### src/rtl/spi_pwm_expander.sv
// SPI mode-0 slave exposing CHANNELS PWM generators: staged switch/period/prescaler
// registers with period-boundary shadowing, enable/polarity control and MISO read-back.
module spi_pwm_expander #(
   parameter int CHANNELS = 4,
   parameter int CNT_W    = 16
) (
   input  logic                CLK,
   input  logic                _RST,
   input  logic                _CS,
   input  logic                SCLK,
   input  logic                MOSI,
   output logic                MISO,
   output logic [CHANNELS-1:0] PWMOutputs
);
   localparam logic [7:0] CTRL_EN_ADDR  = 8'(6 * CHANNELS);
   localparam logic [7:0] CTRL_POL_ADDR = 8'(6 * CHANNELS + 1);
   localparam int SW  = 0;
   localparam int PER = 1;
   localparam int PRE = 2;

   typedef enum logic [1:0] {IDLE, ADDR, DATA} state_t;
   state_t state_reg, state_next;

   logic [1:0]          cs_sync_reg, sclk_sync_reg, mosi_sync_reg;
   logic                cs_prev_reg, sclk_prev_reg;
   logic                cs_s, sclk_s, mosi_s;
   logic                cs_fall, cs_high, sclk_rise, sclk_fall, byte_done;
   logic [2:0]          bit_cnt_reg;
   logic [6:0]          rx_reg;
   logic [7:0]          tx_reg, ptr_reg, wr_byte_reg, ptr_new, rd_data;
   logic                wr_pending_reg, wr_is_addr_reg, wr_en, miso_reg;
   logic [CHANNELS-1:0] en_reg, pol_reg;
   logic [15:0]         stg_wide [CHANNELS][3];

   assign cs_s      = cs_sync_reg[1];
   assign sclk_s    = sclk_sync_reg[1];
   assign mosi_s    = mosi_sync_reg[1];
   assign cs_fall   = cs_prev_reg & ~cs_s;
   assign cs_high   = cs_s;
   assign sclk_rise = sclk_s & ~sclk_prev_reg;
   assign sclk_fall = ~sclk_s & sclk_prev_reg;
   assign byte_done = sclk_rise && !cs_high && (state_reg != IDLE) && (bit_cnt_reg == 3'd7);
   assign wr_en     = wr_pending_reg && !wr_is_addr_reg;
   assign ptr_new   = wr_is_addr_reg ? wr_byte_reg : ptr_reg + 8'd1;
   assign MISO      = miso_reg;

   always_ff @(posedge CLK) begin
      if (!_RST) state_reg <= IDLE;
      else       state_reg <= state_next;
   end

   always_comb begin
      state_next = state_reg;
      if (cs_high)
         state_next = IDLE;
      else if (cs_fall)
         state_next = ADDR;
      else if (byte_done && state_reg == ADDR)
         state_next = DATA;
   end

   // Read-back source for the byte that follows: register at the updated pointer.
   always_comb begin
      rd_data = 8'h00;
      for (int c = 0; c < CHANNELS; c++) begin
         for (int k = 0; k < 3; k++) begin
            if (ptr_new == 8'(6 * c + 2 * k))     rd_data = stg_wide[c][k][15:8];
            if (ptr_new == 8'(6 * c + 2 * k + 1)) rd_data = stg_wide[c][k][7:0];
         end
      end
      if (ptr_new == CTRL_EN_ADDR)  rd_data = 8'(en_reg);
      if (ptr_new == CTRL_POL_ADDR) rd_data = 8'(pol_reg);
   end

   always_ff @(posedge CLK) begin
      if (!_RST) begin
         cs_sync_reg    <= '0;
         sclk_sync_reg  <= '0;
         mosi_sync_reg  <= '0;
         cs_prev_reg    <= 1'b0;
         sclk_prev_reg  <= 1'b0;
         bit_cnt_reg    <= '0;
         rx_reg         <= '0;
         tx_reg         <= '0;
         ptr_reg        <= '0;
         wr_byte_reg    <= '0;
         wr_pending_reg <= 1'b0;
         wr_is_addr_reg <= 1'b0;
         miso_reg       <= 1'b0;
         en_reg         <= '0;
         pol_reg        <= '0;
      end else begin
         cs_sync_reg    <= {cs_sync_reg[0], _CS};
         sclk_sync_reg  <= {sclk_sync_reg[0], SCLK};
         mosi_sync_reg  <= {mosi_sync_reg[0], MOSI};
         cs_prev_reg    <= cs_s;
         sclk_prev_reg  <= sclk_s;
         wr_pending_reg <= 1'b0;
         if (cs_high || cs_fall) begin
            bit_cnt_reg <= '0;
            tx_reg      <= '0;
            miso_reg    <= 1'b0;
         end else if (state_reg != IDLE) begin
            if (sclk_rise) begin
               rx_reg      <= {rx_reg[5:0], mosi_s};
               bit_cnt_reg <= bit_cnt_reg + 3'd1;
               if (byte_done) begin
                  wr_pending_reg <= 1'b1;
                  wr_byte_reg    <= {rx_reg, mosi_s};
                  wr_is_addr_reg <= (state_reg == ADDR);
               end
            end
            if (sclk_fall) begin
               miso_reg <= tx_reg[7];
               tx_reg   <= {tx_reg[6:0], 1'b0};
            end
         end
         // A completed byte commits one CLK after its 8th rise, well before the next fall.
         if (wr_pending_reg) begin
            ptr_reg <= ptr_new;
            tx_reg  <= rd_data;
         end
         if (wr_en && ptr_reg == CTRL_EN_ADDR)  en_reg  <= wr_byte_reg[CHANNELS-1:0];
         if (wr_en && ptr_reg == CTRL_POL_ADDR) pol_reg <= wr_byte_reg[CHANNELS-1:0];
      end
   end

   for (genvar gi = 0; gi < CHANNELS; gi++) begin : g_ch
      logic [CNT_W-1:0] stg_reg [3];
      logic [CNT_W-1:0] act_reg [3];
      logic [15:0]      hi_new  [3];
      logic [15:0]      lo_new  [3];
      logic [CNT_W-1:0] presc_cnt_reg, period_cnt_reg;
      logic             tick, period_end, out_reg;

      for (genvar gk = 0; gk < 3; gk++) begin : g_field
         assign stg_wide[gi][gk] = 16'(stg_reg[gk]);
         assign hi_new[gk]       = {wr_byte_reg, stg_wide[gi][gk][7:0]};
         assign lo_new[gk]       = {stg_wide[gi][gk][15:8], wr_byte_reg};
      end

      assign tick       = (presc_cnt_reg == act_reg[PRE]);
      assign period_end = tick && (period_cnt_reg == act_reg[PER]);

      always_ff @(posedge CLK) begin
         if (!_RST) begin
            for (int k = 0; k < 3; k++) begin
               stg_reg[k] <= '0;
               act_reg[k] <= '0;
            end
            presc_cnt_reg  <= '0;
            period_cnt_reg <= '0;
            out_reg        <= 1'b0;
         end else begin
            for (int k = 0; k < 3; k++) begin
               if (wr_en && ptr_reg == 8'(6 * gi + 2 * k))
                  stg_reg[k] <= hi_new[k][CNT_W-1:0];
               else if (wr_en && ptr_reg == 8'(6 * gi + 2 * k + 1))
                  stg_reg[k] <= lo_new[k][CNT_W-1:0];
            end
            if (!en_reg[gi]) begin
               presc_cnt_reg  <= '0;
               period_cnt_reg <= '0;
               for (int k = 0; k < 3; k++) act_reg[k] <= stg_reg[k];
            end else begin
               if (tick) begin
                  presc_cnt_reg  <= '0;
                  period_cnt_reg <= period_end ? '0 : period_cnt_reg + CNT_W'(1);
               end else begin
                  presc_cnt_reg  <= presc_cnt_reg + CNT_W'(1);
               end
               // Shadow load sees the pre-write staging value if a write lands on this CLK.
               if (period_end)
                  for (int k = 0; k < 3; k++) act_reg[k] <= stg_reg[k];
            end
            out_reg <= en_reg[gi] & ((period_cnt_reg < act_reg[SW]) ^ pol_reg[gi]);
         end
      end

      assign PWMOutputs[gi] = out_reg;
   end
endmodule

### config.mk
export PLATFORM = ihp-sg13g2
export DESIGN_NAME = spi_pwm_expander
export DESIGN_NICKNAME = d
export VERILOG_FILES = /design/src/rtl/spi_pwm_expander.sv
export SDC_FILE = /design/constraint.sdc
export NUM_CORES = 1
export LEC_CHECK = 0
export ABC_AREA = 1
export BUFFER_PORTS_ARGS = -buffer_cell sg13g2_buf_2
export CAP_MARGIN = 20
export CORE_MARGIN = 20
export CORE_UTILIZATION = 40
export DETAILED_ROUTE_END_ITERATION = 16
export PLACE_DENSITY = 0.52
export SLEW_MARGIN = 10
export SYNTH_ARGS = -nofsm -noshare
export SYNTH_HDL_FRONTEND = slang
export SYNTH_SLANG_ARGS = --single-unit
### constraint.sdc
create_clock -name CLK -period 5.4 [get_ports CLK]
set_input_delay 1.62 -clock CLK [delete_from_list [all_inputs] [get_ports CLK]]
set_output_delay 1.62 -clock CLK [all_outputs]
set_load 0.03 [all_outputs]
* Yosys cells after proc, flatten, opt, wreduce, memory -nomap -nowiden *
Memories as Yosys holds them, arrays and structs flattened.
Index checks and enable logic that the tools add are counted.

operators by class
  add/subtract/negate cells = 10
  order comparisons = 4
  equality and inequality tests = 60
  multiplexer cells = 199
  bitwise gates (word level) = 70
  reductions and logical operators = 61

operators with widths
  cell                                                                    number
  16-bit 2-to-1 mux                                                       52
  8-bit 2-to-1 mux                                                        31
  8-bit by 5-bit equality test with 1-bit output (second input constant)  20
  16-bit by 1-bit adder with 16-bit output (second input constant)        8
  16-bit equality test                                                    8
  8-bit by 4-bit equality test with 1-bit output (second input constant)  16
  1-bit 2-to-1 mux                                                        116
  8-bit by 3-bit equality test with 1-bit output (second input constant)  8
  16-bit < comparator                                                     4
  1-bit bitwise OR                                                        48
  1-bit logical AND                                                       35
  8-bit by 2-bit equality test with 1-bit output (second input constant)  4
  8-bit by 1-bit equality test with 1-bit output (second input constant)  2
  8-bit zero test                                                         2
  3-bit OR reduction                                                      5
  2-bit AND reduction                                                     7
  1-bit NOT                                                               11
  8-bit by 1-bit adder with 8-bit output (second input constant)          1
  1-bit bitwise AND                                                       7
  3-bit nonzero test                                                      2
  4-bit AND reduction                                                     1
  2-bit nonzero test                                                      2
  2-bit OR reduction                                                      2
  4-bit OR reduction                                                      1
  other kinds (7)                                                         11

word-level totals
  register bits = 187
  memory bits (writable) = 384
  bits of input ports = 5
  output and inout port bits = 5
  logic and storage cells = 441
  memories kept = 8

memory list
  memory           depth  width  read ports  clocked after Yosys merged registers in  write ports  line  RTL
  g_ch[0].act_reg  3      16     3           0                                        3            130   logic [CNT_W-1:0] act_reg [3];
  g_ch[0].stg_reg  3      16     3           0                                        3            129   logic [CNT_W-1:0] stg_reg [3];
  g_ch[1].act_reg  3      16     3           0                                        3            130
  g_ch[1].stg_reg  3      16     3           0                                        3            129
  g_ch[2].act_reg  3      16     3           0                                        3            130
  g_ch[2].stg_reg  3      16     3           0                                        3            129
  +2 memories      -      -      -           -                                        -            -

* Logic depth before layout (Yosys ltp) *
Gate-level depths: netlist of run 1.

  word-level depth = 30
  depth in mapped cells = 25
  gate-level depth less buffers = 24

* Least setup slack after synthesis of run 1 *
Ideal clock, no wire load.

  kind = input to register
  start = in _RST
  end = mem g_ch[2].stg_reg[1][14]
  library setup time = 0.123 ns
  arrival time = 2.700 ns
  path slack = 2.577 ns
  stages on the path = 13
  buffers on the path = 4
  cells stage by stage = buf_1 -> and3_1 -> buf_2 -> inv_1 -> nor2_1 -> inv_1 -> nor2_1 -> inv_2 -> nand2_1 -> buf_2 -> buf_2 -> nor2_1 -> a21oi_1

RTL lines
  element      line  RTL
  from (decl)  8     input logic _RST,
  to (decl)    129

* Final worst setup path of run 1 *
  start = reg ptr_reg[0]
  end = reg tx_reg[3]

on the way
  cells in the longest elaborated chain, start to end = 30

RTL lines
  element                                   line  RTL
  from (decl)                               30    logic [7:0] tx_reg, ptr_reg, wr_byte_reg, ptr_new, rd_data;
  from (signal assigned)                    120   ptr_reg <= ptr_new;
  8-bit by 1-bit adder with 8-bit output *  44    assign ptr_new = wr_is_addr_reg ? wr_byte_reg : ptr_reg + 8'd1;
  8-bit 2-to-1 mux *                        44
  8-bit zero test                           67    if (ptr_new == 8'(6 * c + 2 * k)) rd_data = stg_wide[c][k][15:8];
  8-bit 2-to-1 mux                          67
  8-bit 2-to-1 mux                          68    if (ptr_new == 8'(6 * c + 2 * k + 1)) rd_data = stg_wide[c][k][7:0];
  8-bit 2-to-1 mux                          67
  8-bit 2-to-1 mux                          68
  8-bit 2-to-1 mux                          67
  [... 14 more ...]                         -
  8-bit 2-to-1 mux                          68
  8-bit 2-to-1 mux                          67
  8-bit 2-to-1 mux                          68
  8-bit 2-to-1 mux                          67
  8-bit 2-to-1 mux                          68
  8-bit 2-to-1 mux                          71    if (ptr_new == CTRL_EN_ADDR) rd_data = 8'(en_reg);
  8-bit 2-to-1 mux *                        72    if (ptr_new == CTRL_POL_ADDR) rd_data = 8'(pol_reg);
  8-bit 2-to-1 mux *                        119   if (wr_pending_reg) begin
  to (signal assigned)                      115   tx_reg <= {tx_reg[6:0], 1'b0};
  to (signal assigned)                      121   tx_reg <= rd_data;
  to (decl)                                 30

Every way passes the cells marked *; elsewhere a longest branch is shown, timed or not.
A chain may end at the register's enable or synchronous reset.

==> metrics.txt, run 1 <==
Metal3 WL post-DR 55000 µm; max-fanout violation count 1; total wire length 115000 µm; chip width 401 µm; clk_skew 11.1 ps; TritonCTS clock tree built; max-cap viol count 0; die height 401 µm; die area roughly 160000 µm²; wl on Metal2 54900 µm; Synth Cell Area 52200 µm²; HPWL Detailed 92400 µm; RSZ-0062 raised after global routing no; slowest CP cell nor3_1; Placeable Area 128000 µm²; Worst-path clk slew approximately 30 ps; clk sinks between 500 and 600; num rows 94; final instance area 59900 µm²; Post-DP Area 55500 µm²; Mapped Avg Cell Area 15.0 µm²; Max stage delay on crit path 490 ps; failing checks fanout limit; io pins 10; crit path launch ptr_reg[0]; Metal4 WL post-DR 4540 µm; internal power roughly 8.4 mW; initial core utilization 40.7%; start point of the worst hold path cs_sync_reg[0]; most frequent CP cell nand2_1; 1st-pass router iterations 4; detailed-route DRC error count 0; vias per cell roughly 5.6; number of global-route vias before repair 23007; WP buf/inv 4; leakage 4490 nW; cts-stage hold buffer count 0; Final GP Congestion around 0.56; number of gates resized after cts 0; Yosys top cell by area dfrbpq_1; shortest period the worst path allows 3290 ps; Post-Syn Instances ~3500; Pwr Density roughly 170 nW/µm²; Post-CTS Setup Bufs 0; Final Net Count slightly above 4000; largest cells by area after synthesis dfrbpq_1 54%, nand2_1 9.0%, o21ai_1 7.6%, nor2_1 5.2%, inv_1 4.5%; ys flop type dfrbpq_1; status finished with violations; WL per Instance between 20 and 30 µm; sequential area share after synthesis 53.6%; Clk Latency, worst-skew pair 340 ps; Tapcells 0; Seq pwr share 58.5%; Worst Path Required 5610 ps; Finish-stage setup viols 0; Antenna diodes 0; vias roughly 23000; Synth top area share 53.6%; violation count after the first detailed-route iteration ~1200; initial antenna violation count 0; most frequent cells after synthesis 644 x nand2_1, 571 x dfrbpq_1, 439 x o21ai_1; fin. max-slew vios 0; r2r worst-path depth 18; CP Launch Type flop; measured slew at the worst slew-check pin just over 700 ps; f_max slightly above 300 MHz; proportion of layout cells with a drive suffix above 1 5.66%; first-pass GRT wire length between 150000 and 200000 µm; IO buf count 9; Worst R2R Setup Slack 2110 ps; Reg-to-Reg Start ptr_reg[0]; Clock Power Share 39.9%; Crit path max-delay family simple AND/OR/NAND/NOR gates; total gr overflow 0; Fin Setup TNS 0 ps; FILL cells 7773; Area growth syn-to-layout 14.9%; Hold Vio Cnt, Final 0; Clock Tree Buf Depth 3; Cell variety after synth 35; WHS Endpoint cs_sync_reg[1]; H-tree levels 4; NetSw 1.47 mW; crit path max fanout 8; type of the most critical hold path flop to flop; fin crit share approximately three fifths; Synth Register Bits 571; reg2reg end tx_reg[3]; crit path cell chain nand2_2 > nor2_2 > nand2_1 > inv_1 > nor3_1 > a21oi_1 > inv_1 > nor3_1 > buf_1 > buf_1 > nand2_1 > nor2_1 > a21oi_1 > nand2_1 > nor2_1 > nand3_1 > nand2_1 > a21oi_1; Syn. warnings 1; Worst setup EP type flop; logic gate share of total power 1.7%; total CTS buffers 89; Root Driver buf_16; most frequent cell after synthesis nand2_1; ANT nets after route 0; pin count of the biggest net entering global routing 17; Critical Setup Path Class flop to flop; uppermost layer routed Metal5; Sw Ratio 14.8%; hold depth 2; overall routing resource usage 9.28%; maximum vdd drop 0.00441 V; Crit path arrival time roughly 3500 ps; Slew Limit Headroom 71.4%
[worst register-to-register path: cells and delay by family (launching register included)]
family / cells / stage delay, ps
AO/OA/AOI/OAI: 3 / 460
flip-flops: 1 / 340
buffers and inverters: 4 / 750
AND/OR/NAND/NOR: 11 / 1610
[cells in the final DEF, fill, tap and decap left out, types with 40 or more instances in the layout]
cell | synthesis | layout
xor2_1 | 66 | 66
buf_1 | 182 | 158
nand3_1 | 111 | 111
dfrbpq_1 | 571 | 571
nand4_1 | 40 | 40
inv_1 | 428 | 428
a21oi_1 | 121 | 121
xnor2_1 | 65 | 65
nor3_1 | 158 | 158
a22oi_1 | 41 | 41
o21ai_1 | 439 | 439
tiehi | 1 | 571
buf_16 | 1 | 98
nand2_1 | 644 | 644
nor2_1 | 375 | 375
[cell type report]
class,instances,area (µm²),share of cell area (%)
sequential,571,28000,46.7
multi-input combinational,2228,19600,32.8
clock buffer,98,4450,7.42
tie,571,4140,6.92
inverter,448,2490,4.15
timing repair buffer,168,1240,2.07
[power groups by stage]
stage                     sequential (mW)  combinational, mW  clock [mW]
final                                5.80              0.165        3.95
after global routing                 5.80              0.191        4.16
after CTS                            5.80              0.161        4.00
after detailed placement             5.84              0.161           0
after global placement               5.84              0.160           0
after floorplan                      5.83              0.125           0
[metrics by stage]
stage                     util, %  std cells  worst slack, ps  power [mW]  hold WS, ps
after global placement       43.3       3986             1920        6.00          244
after floorplan                 -       4055             2580        5.95          241
final                        46.8       4084             2110        9.92          246
after detailed placement     43.3       3986             1830        6.00          250
after global routing         46.8       4084             1910        10.1          241
after CTS                    46.8       4084             2170        9.96          248
[kinds of logic (layout without fill, tap and decap cells)]
group / Yosys count / in the layout / share of synthesized area, %
and+or+nand+nor: 1479 / 1479 / 22.9
other: 1 / 571 / 0.0139
xor gates and xnor gates: 131 / 131 / 3.65
AOI/OAI and AO/OA: 618 / 618 / 11.0
buffers and inverters: 685 / 714 / 8.71
DFF: 571 / 571 / 53.6
[how the worst max path moves through the flow]
stage                             endpoint  slack (ps)  depth (start not counted)
floorplan           g_ch[2].stg_reg[1][14]        2580                         13
global placement    g_ch[2].stg_reg[1][10]        1920                         14
detailed placement  g_ch[2].stg_reg[1][13]        1830                         14
CTS                              tx_reg[3]        2170                         18
global route                     tx_reg[3]        1910                         18
finish                           tx_reg[3]        2110                         18
[per-layer routing]
layer | up-vias | GRT usage, %
Metal1 | 12182 | -
Metal2 | 10024 | 21.1
Metal3 | 485 | 16.3
Metal4 | 15 | 0.141
Metal5 | - | 0
No activity file was read; power rests on OpenSTA's default activity.
==> run 2: changes to the inputs <==
--- a/config.mk
+++ b/config.mk
@@ -5,7 +5,7 @@
 export SDC_FILE = /design/constraint.sdc
 export NUM_CORES = 1
 export LEC_CHECK = 0
-export ABC_AREA = 1
+export ABC_AREA = 0
 export BUFFER_PORTS_ARGS = -buffer_cell sg13g2_buf_2
 export CAP_MARGIN = 20
 export CORE_MARGIN = 20
==> constraint.sdc (replaced) <==
create_clock -name CLK -period 3.34 [get_ports CLK]
set_input_delay 1.002 -clock CLK [delete_from_list [all_inputs] [get_ports CLK]]
set_output_delay 1.002 -clock CLK [all_outputs]
set_load 0.03 [all_outputs]
==> metrics.txt, run 2 <==
status finished with violations; failing checks fanout limit; Area growth syn-to-layout 13.1%; reg2reg end tx_reg[1]; Yosys top cell by area dfrbpq_1; fin crit share 74.4%; num rows 96; Reg-to-Reg Start ptr_reg[1]; multi-input logic area 21800 µm²; f_max 402 MHz; Synth Cell Area 53600 µm²; initial core utilization 40.4%; H-tree levels 4; largest cells by area after synthesis dfrbpq_1 52%, nand2_1 10%, xor2_1 5.2%, a21oi_1 4.2%, o21ai_1 3.3%; Tapcells 0; Worst setup EP type flop; most frequent cells after synthesis 739 x nand2_1, 571 x dfrbpq_1, 246 x a21oi_1; ys flop type dfrbpq_1; maximum vdd drop approximately 0.0059 V; fin. max-slew vios 0; sequential area share after synthesis 52.2%; Final GP Congestion 0.571; Placeable Area 133000 µm²; chip width 406 µm; max-fanout violation count 1; WHS Endpoint sclk_sync_reg[1]; die height slightly above 400 µm; detailed-route DRC error count 0; Mapped Avg Cell Area approximately 16 µm²; initial antenna violation count 0; ANT nets after route 0; max-cap viol count 0; Critical Setup Path Class flop to flop; clk sinks 571; Synth Register Bits 571; shortest period the worst path allows 2490 ps; CP Launch Type flop; Pwr Density between 200 and 300 nW/µm²; violation count after the first detailed-route iteration 1180; FILL cells 7952; final core utilization 45.7%; Syn. warnings 1; commonest non-fill, non-tap cell in the layout nand2_1; Cell variety after synth 36; flip-flop and latch area 28000 µm²; Worst-path clk slew 30 ps; crit path max fanout 7; Metal4 WL post-DR 5720 µm; vias per cell 5.88; wl on Metal2 around 56000 µm; total CTS buffers 89; overall routing resource usage between 9 and 10%; proportion of layout cells with a drive suffix above 1 3.93%; Hold Vio Cnt, Final 0; number of gates resized after cts 0; Clock Tree Buf Depth 3; WL per Instance 30.6 µm; total wire length around 120000 µm; Post-CTS Setup Bufs 0; Synth top area share 52.2%; r2r worst-path depth 10; number of global-route vias before repair 23209; RSZ-0062 raised after global routing no; total gr overflow 0; vias around 23000; start point of the worst hold path sclk_sync_reg[0]; cts-stage hold buffer count 0; Finish-stage setup viols 0; type of the most critical hold path flop to flop; most frequent cells in the layout 739 x nand2_1, 571 x dfrbpq_1, 571 x tiehi; Post-Syn Instances 3297; Root Driver buf_16; Slew Limit Headroom between 70% and 80%; Worst R2R Setup Slack roughly 850 ps; hold depth 1; most frequent cell after synthesis nand2_1; IO buf count 9; Crit path arrival time 2700 ps; first-pass GRT wire length 173000 µm; TritonCTS clock tree built; clk_skew roughly 8.1 ps; leakage ~4800 nW; HPWL Detailed roughly 93000 µm; io pins 10; Worst Path Required 3550 ps; Metal3 WL post-DR roughly 55000 µm; Clk Latency, worst-skew pair approximately 340 ps; 1st-pass router iterations 5; pin count of the biggest net entering global routing 17; Antenna diodes 0; Fin Setup TNS 0 ps; Final Net Count just under 4000; measured slew at the worst slew-check pin 605 ps; die area 165000 µm²
[run 2: through the flow]
| step | std cells | cell area (µm²) | power [mW] | setup WS (ps) | hold slack, ps |
|---|---|---|---|---|---|
| global route | 3846 | 60600 | 16.3 | 661 | 263 |
| finish | 3846 | 60600 | 15.9 | 854 | 259 |
| CTS | 3846 | 60600 | 16.0 | 946 | 257 |
| floorplan | 3867 | 57700 | 9.51 | 1250 | 249 |
| detailed placement | 3748 | 56200 | 9.54 | 671 | 251 |
| global placement | 3748 | 56200 | 9.54 | 752 | 251 |
[run 2: worst max-delay path, cell delays in order, from the launching register on]
cell and delay [ps]:
dfrbpq_1 250, and4_1 260, nand2_2 90, a221oi_1 410, nor3_2 180, buf_1 160, and2_1 210, a22oi_1 210
nand4_1 150, nor4_1 350, nor3_1 80
[run 2: final cells by class]
type | count | area share (%)
clock buffers | 98 | 7.34
inverters | 97 | 0.877
multi-input cells | 2277 | 36.0
flip-flops and latches | 571 | 46.2
tie cells | 571 | 6.84
repair buffers | 232 | 2.81
[run 2: power by group]
part	switching [mW]	internal [mW]	total [mW]
registers	0.00295	9.27	9.28
clock network	2.12	4.26	6.38
logic	0.167	0.0369	0.204
[run 2: per-layer routing]
layer / up-vias / share of wire (%) / GRT usage [%]
Metal5: - / 1.0 / 0.273
Metal4: 69 / 4.9 / 0.515
Metal3: 592 / 47 / 15.7
Metal2: 10093 / 48 / 21.0
Metal1: 11848 / - / -
[run 2: worst max path at each step]
| stage | start | end | slack, ps |
|---|---|---|---|
| 6_report | ptr_reg[1] | tx_reg[1] | 850 |
| 5_1_grt | ptr_reg[1] | tx_reg[1] | 660 |
| 4_1_cts | ptr_reg[1] | tx_reg[1] | 950 |
| 2_1_floorplan | _RST | g_ch[2].stg_reg[1][10] | 1250 |
| 3_5_place_dp | _RST | g_ch[0].stg_reg[0][3] | 670 |
| 3_3_place_gp | _RST | g_ch[0].stg_reg[0][3] | 750 |
[run 2: logic make-up after synthesis]
kind of cell	share of synthesized area [%]
mux	1.93
flops	52.2
compound gates	10.7
other cells	0.0135
xor+xnor	7.20
buf+inv	7.12
simple gates	20.8
==> run 3: changes to the inputs <==
--- a/config.mk
+++ b/config.mk
@@ -5,13 +5,13 @@
 export SDC_FILE = /design/constraint.sdc
 export NUM_CORES = 1
 export LEC_CHECK = 0
-export ABC_AREA = 0
+export ABC_AREA = 1
 export BUFFER_PORTS_ARGS = -buffer_cell sg13g2_buf_2
 export CAP_MARGIN = 20
 export CORE_MARGIN = 20
 export CORE_UTILIZATION = 40
 export DETAILED_ROUTE_END_ITERATION = 16
-export PLACE_DENSITY = 0.52
+export PLACE_DENSITY = 0.54
 export SLEW_MARGIN = 10
 export SYNTH_ARGS = -nofsm -noshare
 export SYNTH_HDL_FRONTEND = slang
==> constraint.sdc (replaced) <==
create_clock -name CLK -period 2.26 [get_ports CLK]
set_input_delay 0.678 -clock CLK [delete_from_list [all_inputs] [get_ports CLK]]
set_output_delay 0.678 -clock CLK [all_outputs]
set_load 0.03 [all_outputs]
==> metrics.txt, run 3 (synthesis gave the netlist of run 1 again) <==
Reg-to-Reg Start ptr_reg[2]; Worst Path Required 2480 ps; fin crit share 97.1%; commonest non-fill, non-tap cell in the layout nand2_1; violation count after the first detailed-route iteration 1156; shortest period the worst path allows around 2200 ps; hold slack between 200 and 300 ps; total CTS buffers 89; Hold Vio Cnt, Final 0; FILL cells 7646; reg2reg end tx_reg[5]; clk sinks 571; HPWL Detailed 93400 µm; first-pass GRT wire length 170000 µm; die area 161000 µm²; f_max 456 MHz; pin count of the biggest net entering global routing 17; Crit path arrival time between 2000 and 2500 ps; 1st-pass router iterations 4; Worst setup EP type flop; overall routing resource usage around a tenth; Final Net Count 4169; leakage about 4500 nW; RSZ-0062 raised after global routing yes; Fin Setup TNS 0 ps; number of global-route vias before repair 23553; Worst Setup EP tx_reg[5]; Clock Tree Buf Depth 3; proportion of layout cells with a drive suffix above 1 under 10%; num rows 94; initial antenna violation count 0; vias 23162; crit path launch ptr_reg[2]; CP Launch Type flop; Critical Setup Path Class flop to flop; H-tree levels 4; Pwr Density 390 nW/µm²; ANT nets after route 0; measured slew at the worst slew-check pin 468 ps; Tapcells 0; detailed-route DRC error count 0; max-fanout violation count 1; maximum vdd drop 0.0232 V; Finish-stage setup viols 0; Clk Latency, worst-skew pair 340 ps; cts-stage hold buffer count 0; failing checks fanout limit; max-cap viol count 0; Worst-path clk slew 20 ps; Antenna diodes 0; type of the most critical hold path flop to flop; TritonCTS clock tree built; r2r worst-path depth 21; Placeable Area about 130000 µm²; clk_skew 11.3 ps; total gr overflow 0; Root Driver buf_16; most frequent cells in the layout 639 x nand2_1, 571 x dfrbpq_1, 571 x tiehi; Area growth syn-to-layout 16.7%; IO buf count 9; crit path max fanout 6; initial core utilization around two fifths; io pins 10; WL per Instance 27.6 µm; hold depth 2; post-route total power 23.7 mW; die height 401 µm; Slew Limit Headroom between 80% and 90%; total wire length 115000 µm; Worst R2R Setup Slack 70 ps; Final GP Congestion between 0.5 and 0.6; fin. max-slew vios 0; vias per cell ~5.6; status finished with violations; chip width between 400 and 500 µm
==> run 3: repair_timing <==
item / 4_1_cts / 5_1_grt
endpoints found under the hold margin: 0 / 0
pin swaps: 0 / 7
cloned: 0 / 0
endpoints found under the setup margin: 2 / 8
setup buffers: 0 / 14
resized for setup: 1 / 29
==> run 3: power by group <==
part / internal (mW) / switching (mW)
combinational: 0.0940 / 0.316
clock: 6.29 / 3.14
sequential: 13.8 / 0.0593
==> run 3: layer usage <==
| metal | GRT usage (%) | up-vias | routed length [µm] |
|---|---|---|---|
| Metal5 | 0.0508 | - | 351 |
| Metal3 | 16.6 | 505 | 55500 |
| Metal4 | 0.280 | 19 | 4870 |
| Metal2 | 20.8 | 10273 | 54300 |
| Metal1 | - | 12365 | - |
==> run 3: worst min-delay path by stage <==
| stage | endpoint | startpoint |
|---|---|---|
| final | cs_sync_reg[1] | cs_sync_reg[0] |
| after global routing | cs_sync_reg[1] | cs_sync_reg[0] |
| after CTS | cs_sync_reg[1] | cs_sync_reg[0] |
| after detailed placement | cs_sync_reg[1] | cs_sync_reg[0] |
| after global placement | cs_sync_reg[1] | cs_sync_reg[0] |
| after floorplan | cs_sync_reg[1] | cs_sync_reg[0] |
==> run 3: final cells by class <==
cell class,instances,area (µm²),share of cell area (%)
timing repair buffer,255,2090,3.44
sequential,571,28000,46.0
inverter,448,2490,4.09
tie,571,4140,6.81
multi-input combinational,2228,19700,32.4
clock buffer,98,4450,7.31
==> run 3: critical path, stage by stage, from the launching register on <==
cell and delay, ps:
dfrbpq_1 230, nand2_2 80, nor2_2 130, nand3_1 160
nand2_2 60, nor2_2 30, nor2b_2 50, nand3_1 170
nor2_2 180, buf_1 120, nand3_1 80, buf_1 90
buf_4 100, nor2_2 110, nand2_1 110, nand2_1 50
nor2_1 60, nand2_1 50, nor2_1 50, nand2_2 40
nand2_2 50, a21oi_2 60
==> run 3: through the flow <==
step                      instances  utilization [%]  worst slack [ps]  cell area, µm²
after floorplan                4055                -               379           56300
after global placement         4059             43.8              9.18           56100
after detailed placement       4059             43.8             -18.8           56100
after CTS                      4157             47.3              38.7           60600
after global routing           4171             47.5             -27.6           60800
final                          4171             47.5              66.6           60800
